## config.mk

```make
export PLATFORM = asap7
export DESIGN_NAME = histogram_peak_reader
export DESIGN_NICKNAME = d
export VERILOG_FILES = /design/src/rtl/histogram_peak_reader.sv
export SDC_FILE = /design/constraint.sdc
export NUM_CORES = 1
export LEC_CHECK = 0
export BUFFER_PORTS_ARGS = -buffer_cell BUFx2_ASAP7_75t_R
export CORE_ASPECT_RATIO = 0.5
export CORE_MARGIN = 1.2
export CORE_UTILIZATION = 59
export CORNER = TC
export CTS_BUF_LIST = BUFx8_ASAP7_75t_R BUFx16f_ASAP7_75t_R
export DETAILED_ROUTE_END_ITERATION = 10
export HOLD_SLACK_MARGIN = 10.0
export PLACE_DENSITY = 0.78
export SLEW_MARGIN = 20
export SYNTH_ARGS = -nofsm -noshare
export SYNTH_HDL_FRONTEND = slang
export SYNTH_SLANG_ARGS = --single-unit
export TNS_END_PERCENT = 100
```

## constraint.sdc

```tcl
# times in ps, capacitances in fF
create_clock -name clk -period 370 [get_ports clk]
set_input_delay 0 -clock clk [delete_from_list [all_inputs] [get_ports clk]]
set_output_delay 0 -clock clk [all_outputs]
set_load 0.5 [all_outputs]
```

## src/rtl/histogram_peak_reader.sv

```systemverilog
// histogram_peak_reader: reads x/y projection histograms and reports the peak bin of each axis
module histogram_peak_reader #(
  parameter int NUM_BINS = 256,
  parameter logic [7:0] MIN_PEAK = 8'd4,
  parameter int TIMEOUT = 1024
) (
  input  logic       clk,
  input  logic       reset,
  input  logic       startRead,
  output logic       readHistogram,
  input  logic [7:0] xHistogramIn,
  input  logic       xValid,
  input  logic [7:0] yHistogramIn,
  input  logic       yValid,
  output logic [7:0] xPeakIndex,
  output logic [7:0] xPeakValue,
  output logic [7:0] yPeakIndex,
  output logic [7:0] yPeakValue,
  output logic       peakFound,
  output logic       resultValid,
  output logic       busy,
  output logic       timeoutError
);
  localparam int TW = $clog2(TIMEOUT);
  localparam logic [7:0] LAST = 8'(NUM_BINS - 1);
  localparam logic [TW-1:0] TLAST = TW'(TIMEOUT - 1);

  typedef enum logic [1:0] {IDLE, COLLECT, DONE} stateT;
  stateT state;

  logic [7:0] xCnt, yCnt, xMax, yMax, xIdx, yIdx;
  logic [7:0] xMaxN, yMaxN, xIdxN, yIdxN;
  logic xDone, yDone, xDoneN, yDoneN, xAcc, yAcc, xHit, yHit;
  logic [TW-1:0] idleCnt;

  assign busy = state != IDLE;

  // next running maxima including this cycle's beats; strict compare keeps the lowest index on ties
  always_comb begin
    xAcc = state == COLLECT && xValid && !xDone;
    yAcc = state == COLLECT && yValid && !yDone;
    xHit = xAcc && xHistogramIn > xMax;
    yHit = yAcc && yHistogramIn > yMax;
    xMaxN = xHit ? xHistogramIn : xMax;
    yMaxN = yHit ? yHistogramIn : yMax;
    xIdxN = xHit ? xCnt : xIdx;
    yIdxN = yHit ? yCnt : yIdx;
    xDoneN = xDone || (xAcc && xCnt == LAST);
    yDoneN = yDone || (yAcc && yCnt == LAST);
  end

  // read sequencer: collect both streams, publish peaks on completion, abort on idle timeout
  always_ff @(posedge clk) begin
    if (reset) begin
      state <= IDLE;
      readHistogram <= 1'b0;
      xPeakIndex <= '0;
      xPeakValue <= '0;
      yPeakIndex <= '0;
      yPeakValue <= '0;
      peakFound <= 1'b0;
      resultValid <= 1'b0;
      timeoutError <= 1'b0;
      xCnt <= '0;
      yCnt <= '0;
      xMax <= '0;
      yMax <= '0;
      xIdx <= '0;
      yIdx <= '0;
      xDone <= 1'b0;
      yDone <= 1'b0;
      idleCnt <= '0;
    end else begin
      case (state)
        IDLE: begin
          resultValid <= 1'b0;
          if (startRead) begin
            state <= COLLECT;
            readHistogram <= 1'b1;
            timeoutError <= 1'b0;
            xCnt <= '0;
            yCnt <= '0;
            xMax <= '0;
            yMax <= '0;
            xIdx <= '0;
            yIdx <= '0;
            xDone <= 1'b0;
            yDone <= 1'b0;
            idleCnt <= '0;
          end
        end
        COLLECT: begin
          xMax <= xMaxN;
          yMax <= yMaxN;
          xIdx <= xIdxN;
          yIdx <= yIdxN;
          xDone <= xDoneN;
          yDone <= yDoneN;
          xCnt <= xCnt + 8'(xAcc);
          yCnt <= yCnt + 8'(yAcc);
          idleCnt <= (xAcc || yAcc) ? '0 : idleCnt + TW'(1);
          if (xDoneN && yDoneN) begin
            state <= DONE;
            readHistogram <= 1'b0;
            xPeakIndex <= xIdxN;
            xPeakValue <= xMaxN;
            yPeakIndex <= yIdxN;
            yPeakValue <= yMaxN;
            peakFound <= xMaxN >= MIN_PEAK && yMaxN >= MIN_PEAK;
            resultValid <= 1'b1;
          end else if (!(xAcc || yAcc) && idleCnt == TLAST) begin
            state <= DONE;
            readHistogram <= 1'b0;
            timeoutError <= 1'b1;
          end
        end
        DONE: begin
          resultValid <= 1'b0;
          state <= IDLE;
        end
        default: state <= IDLE;
      endcase
    end
  end
endmodule

```

==> results of run 1 <==
## per-stage QoR
step,utilization,hold WS [ps]
final,0.698,11.8
after global routing,0.698,10.1
after CTS,0.698,10.2
after detailed placement,0.657,32.7
after global placement,0.657,32.1
after floorplan,-,9.10
## how the worst max path moves through the flow
stage                          start                    endpoint  slack, ps  depth (start not counted)
6_report       state[0]$_SDFFE_PP0P_        xMax[2]$_SDFFE_PP0P_         10                          8
5_1_grt         yCnt[1]$_SDFFE_PP0P_  yPeakValue[3]$_SDFFE_PP0P_        0.7                          7
4_1_cts        state[0]$_SDFFE_PP0P_        xMax[0]$_SDFFE_PP0P_         13                          8
3_5_place_dp    yCnt[0]$_SDFFE_PP0P_      peakFound$_SDFFE_PP0P_         20                          7
3_3_place_gp    yCnt[1]$_SDFFE_PP0P_  xPeakValue[2]$_SDFFE_PP0P_         27                          7
2_1_floorplan  state[1]$_SDFFE_PP0P_      peakFound$_SDFFE_PP0P_         25                          9
## final cells by class
type                    count  area, um^2
well taps                  56        1.63
flip-flops and latches     98        28.6
clock buffers              10        1.75
inverters                  81        3.59
repair buffers            117        8.98
clock inverters             6       0.379
multi-input cells         339        37.2
fillers                   611        35.5
## registers in the layout, indices dropped and copies added (netlist names)
register,count
idleCnt,10
xCnt,8
xIdx,8
xMax,8
xPeakIndex,8
xPeakValue,8
yCnt,8
yIdx,8
yMax,8
yPeakIndex,8
yPeakValue,8
state,2
peakFound,1
readHistogram,1
resultValid,1
timeoutError,1
xDone,1
yDone,1
## critical path, cell delays in order, from the launching register on
cell      delay (ps)
DFFHQNx2          78
INVx2             29
NAND2x1           15
OR3x1             44
AO221x1           40
BUFx3             39
NOR2x1            40
AO22x1            35
BUFx2             19
## synth_stat cells
master	instances
AND2x2	14
AND3x1	11
AND4x1	8
AND5x1	3
AO21x1	19
AO221x1	3
AO22x1	16
AO22x2	1
AO32x1	6
AOI211x1	19
AOI21x1	6
BUFx12f	1
BUFx2	23
BUFx3	3
BUFx6f	2
DFFHQNx1	98
INVx1	79
INVx2	1
INVx3	1
MAJx2	1
NAND2x1	57
NOR2x1	18
OA211x2	40
OA21x2	21
OA22x2	3
OAI21x1	8
OAI22x1	12
OR2x2	20
OR2x6	1
OR3x1	18
OR4x1	11
OR5x1	4
XNOR2x2	1
XOR2x2	18
## kinds of logic (layout without fill, tap and decap cells)
group                    Yosys count  in the layout  synth area share
AO/OA/AOI/OAI                    154            154             0.264
XOR/XNOR                          19             19            0.0424
adder cells (fa/ha/maj)            1              1           0.00183
buffers and inverters            110            214            0.0846
flip-flops                        98             98             0.398
AND/OR/NAND/NOR                  165            165             0.209
## repair_timing
item,in CTS,in global routing
endpoints found under the hold margin,41,0
endpoints found under the setup margin,0,3
resized for setup,0,1
hold buffers,37,0
## routing by layer
metal | part of all wire | global-route usage | up-vias
M1 | - | - | 2084
M2 | 0.44 | 0.233 | 2735
M3 | 0.43 | 0.160 | 302
M4 | 0.11 | 0.0303 | 43
M5 | 0.029 | 0.0212 | 0
M6 | 0 | 0 | 0
M7 | 0 | 0 | -
## power groups by stage
stage / registers (uW) / logic [uW] / clock network, uW
after detailed placement: 335 / 72.0 / 0
after global routing: 323 / 81.9 / 215
final: 323 / 78.0 / 205
after global placement: 335 / 71.7 / 0
after floorplan: 334 / 57.3 / 0
after CTS: 323 / 77.8 / 205
## placed cells by master, fill, tap and decap left out, types with 11 or more instances in the layout
cell / n
AND2x2: 14
AND3x1: 11
AO21x1: 19
AO22x1: 16
AOI211x1: 19
BUFx2: 94
BUFx3: 21
DFFHQNx1: 97
INVx1: 79
NAND2x1: 57
NOR2x1: 18
OA211x2: 40
OA21x2: 21
OAI22x1: 12
OR2x2: 20
OR3x1: 18
OR4x1: 11
XOR2x2: 18
==> reports/qor.yml, run 1 <==
worstPathRequired_ps: 414
finalWorstSetupSlack_ps: 10.2
power-per-cell-area_nw_per_um2: 7380
post-dp-hpwl_um: 943
status: "finished, final reports clean"
reg2reg_from: "state[0]$_SDFFE_PP0P_"
route.m3.wl_um: 560
cts_root_buffer: "BUFx8"
ioPinCount: 58
slew_headroom: 0.683
place_worst_setup_slack_ps: 20.3
rsz0062_at_grt: "false"
fmax_ghz: 2.78
power_leakage_uw: 0.0777
grt_pass1_wl_um: 2170
track_usage: 0.0912
cap_viol_max_count: 0
die_w_um: 18.0
syn_inst: 547
start_util: 0.611
final_cell_area_um2: 82.1
path_class: "register to register"
slew_violations: 0
cts_setup_buffers: 0
whs_endpoint: "xCnt[0]$_SDFFE_PP0P_"
clockPowerShare: 0.338
min-delay-start: "xValid"
synth_nets: 568
grt_max_degree: 42
finalNetCount: 667
wl_m2_um: 576
r2r_slack_ps: 10
cts.sinks: 98
switching_share: 0.255
fin_cells: 707
place_area_um2: 77.3
clock_latency_ps: 55
io_buffer_count: 57
m4_length_um: 141
tightest_slew_ps: 101
placedCellCount: 654
grt.overflow.total: 0
switchingPower_uw: 154
yosys.area.top_type: "DFFHQNx1"
routed_wl_um: 1320
htreeDepth: 3
antenna_cells: 0
finalHoldViolations: 0
final.setup.tns_ps: 0
synth_cell_types: 34
end_kind: "register"
cp.arrival_ps: 403
die_area_um2: 184
worst_r2r_path_depth: 8
core_area_um2: 118
min_period_over_period: 0.972
row_count: 28
drc_errors: 0
drive_above_1_share: 0.393
drt.antenna.violating_nets: 0
wl_per_cell_um: 1.86
period_needed_ps: 360
yosysWarnings: 1
cts_buffers: 9
p_int_uw: 451
setup.worst_path.start_class: "register"
avgSynthCellArea_um2: 0.131
clockBufferDepth: 2
yosysTopAreaCellShare: 0.398
r2r-end: "xMax[2]$_SDFFE_PP0P_"
synthTopCellsByArea: "DFFHQNx1 40%, NAND2x1 6.9%, OA211x2 6.5%, INVx1 4.8%, AOI211x1 4.6%"
critPathMaxFanout: 24
ys_seq_elements: 98
ys_seq_area_frac: 0.398
synth_area_um2: 71.8
grt_pass1_vias: 4610
min_path_cells: 5
clkTransAtPathRegs_ps: 18
syn2layout_area_growth_pct: 14.3
fin_skew_ps: 3.89
comb_power_share: 0.129
die_height_um: 10.2
hp-class: "input pin to register"
final-setup-viol-count: 0
drtIter0Drc: 107
dr_total_vias: 5164
power_uw: 606
power_frac_seq: 0.533
vias_per_cell: 7.30
dr.pass1.iters: 4
ir_drop_mv: 3.14
place.gp.congestion: 0.566
cts_tree: "built"
Note: power is estimated with default switching activity, not from simulation.
==> inputs of run 2 (changes only) <==
--- a/config.mk
+++ b/config.mk
@@ -8,12 +8,12 @@
 export BUFFER_PORTS_ARGS = -buffer_cell BUFx2_ASAP7_75t_R
 export CORE_ASPECT_RATIO = 0.5
 export CORE_MARGIN = 1.2
-export CORE_UTILIZATION = 59
+export CORE_UTILIZATION = 40
 export CORNER = TC
 export CTS_BUF_LIST = BUFx8_ASAP7_75t_R BUFx16f_ASAP7_75t_R
 export DETAILED_ROUTE_END_ITERATION = 10
 export HOLD_SLACK_MARGIN = 10.0
-export PLACE_DENSITY = 0.78
+export PLACE_DENSITY = 0.57
 export SLEW_MARGIN = 20
 export SYNTH_ARGS = -nofsm -noshare
 export SYNTH_HDL_FRONTEND = slang
==> reports/qor.yml, run 2 (same netlist as run 1, synthesis figures left out) <==
fmax_ghz: 2.81  # +1.3%
vias_per_cell: 7.02  # -3.9%
status: "finished, final reports clean"
post-dp-hpwl_um: 1020  # +7.7%
final_cell_mix: "98 x DFFHQNx1, 95 x BUFx2, 79 x INVx1"
finalHoldViolations: 0  # unchanged
cts.sinks: 98  # unchanged
slew_headroom: 0.643  # -0.0406
use_m4: 0.0232  # -0.00706
final-setup-viol-count: 0  # unchanged
drtIter0Drc: 113  # +5.6%
slew_violations: 0  # unchanged
clockBufferDepth: 2  # unchanged
m2_usage: 0.179  # -0.0536
place_area_um2: 77.6  # +0.49%
worstPathRequired_ps: 422  # +8 ps
path_class: "register to register"
final-seq-area_um2: 28.6  # about the same
dr.pass1.iters: 4  # unchanged
drive_above_1_share: 0.394  # about the same
tightest_slew_ps: 114  # +13.0 ps
clkTransAtPathRegs_ps: 21  # +3 ps
power_leakage_uw: 0.0789  # +1.6%
antenna_cells: 0  # unchanged
start_util: 0.414  # -0.197
final_common_cell: "DFFHQNx1"
track_usage: 0.0695  # -0.0217
multi_input_area_um2: 37.2  # unchanged
grt_pass1_vias: 4636  # +0.56%
drc_errors: 0  # unchanged
finalNetCount: 669  # +0.30%
routed_wl_um: 1410  # +6.9%
cts_tree: "built"
ir_drop_mv: 2.68  # -14%
power-per-cell-area_nw_per_um2: 7800  # +5.8%
final_core_util: 0.479  # -0.219
fillers: 907  # +48%
io_buffer_count: 57  # unchanged
period_needed_ps: 355  # -4.47 ps
syn2layout_area_growth_pct: 15.7
power_uw: 649  # +7.1%
place.gp.congestion: 0.554  # -2.1%
row_count: 34  # +21%
min_period_over_period: 0.960  # -0.0121
die_area_um2: 254  # +38%
die_height_um: 11.9  # +16%
cts_root_buffer: "BUFx8"
critPathMaxFanout: 20  # -17%
htreeDepth: 3  # unchanged
dr_total_vias: 5063  # -2.0%
largest_register_ffs: 10  # unchanged
grt_pass1_wl_um: 2280  # +5.3%
max_flop_register: "idleCnt"
hp-class: "input pin to register"
wl_per_cell_um: 1.95  # +4.8%
cts_setup_buffers: 0  # unchanged
core_area_um2: 174  # +48%
fin_skew_ps: 6.11  # +2.22 ps
cap_viol_max_count: 0  # unchanged
grt_max_degree: 35  # -17%
cp.arrival_ps: 407  # +4 ps
end_kind: "register"
drt.antenna.violating_nets: 0  # unchanged
grt_busiest_layer: "M2"
ioPinCount: 58  # unchanged
grt.overflow.total: 0  # unchanged
setup.worst_path.start_class: "register"
rsz0062_at_grt: "false"
final_cell_area_um2: 83.1  # +1.3%
die_w_um: 21.4  # +19%
clock_latency_ps: 58  # +3 ps
globalRoutem3Util: 0.122  # -0.0385
final.setup.tns_ps: 0  # unchanged
cts_buffers: 9  # unchanged
-- run 2: changes by cell type in the layout (fill, tap and decap cells not counted) --
cell      change
INVx2         -4
DFFHQNx2      -1
BUFx6f        -1
BUFx4f        +1
DFFHQNx1      +1
BUFx2         +1
BUFx3         +1
BUFx16f       +2
INVx3         +1
INVx5         +1
-- run 2: area by class of cell --
| class | instances | share of cell area |
|---|---|---|
| Sequential cell | 98 | 0.344 |
| Clock inverter | 4 | 0.00386 |
| Multi-Input combinational cell | 339 | 0.447 |
| Tap cell | 68 | 0.0238 |
| Timing Repair Buffer | 119 | 0.110 |
| Inverter | 81 | 0.0431 |
| Clock buffer | 12 | 0.0288 |
-- run 2: worst max-delay path: stages (launching register included) --
cell      delay [ps]
DFFHQNx1          68
XOR2x2            41
AND5x1            47
OAI21x1           14
AO221x1           46
BUFx4f            40
AO21x1            42
AO22x1            34
BUFx2             19
-- run 2: power breakdown --
group / total, uW / internal, uW / switching, uW
clock network: 248 / 133 / 115
logic: 78.6 / 35.6 / 42.9
registers: 322 / 318 / 3.76
total: 649 / 487 / 161
-- run 2: stage by stage --
stage / instances / hold WS, ps / setup WS (ps)
final: 721 / 14.6 / 14.7
after global routing: 721 / 13.6 / 1.93
after detailed placement: 667 / 33.2 / 26.4
after floorplan: 547 / 9.10 / 25.3
after CTS: 721 / 12.3 / 9.86
after global placement: 667 / 32.9 / 30.1
-- run 2: path summary, 6_finish.rpt --
check,end,depth (start not counted),slack (ps),from
worst max-delay path,yMax[1]$_SDFFE_PP0P_,8,15,yMax[4]$_SDFFE_PP0P_
worst min-delay path,yMax[6]$_SDFFE_PP0P_,4,15,yHistogramIn[6]
worst max register to register,yMax[1]$_SDFFE_PP0P_,8,15,yMax[4]$_SDFFE_PP0P_
worst min register to register,xIdx[1]$_SDFFE_PP0P_,1,52,xIdx[1]$_SDFFE_PP0P_
-- run 2: metal layers --
layer	share of wire	wire length [um]	vias up
M7	0	0	-
M6	0	0	0
M5	0.028	40	0
M2	0.48	682	2713
M3	0.42	590	212
M4	0.067	94	50
M1	-	-	2088
-- run 2: timing repair --
action / in CTS / in global routing
endpoints found under the setup margin: 0 / 3
endpoints found under the hold margin: 40 / 0
resized for setup: 0 / 1
hold buffers: 38 / 0
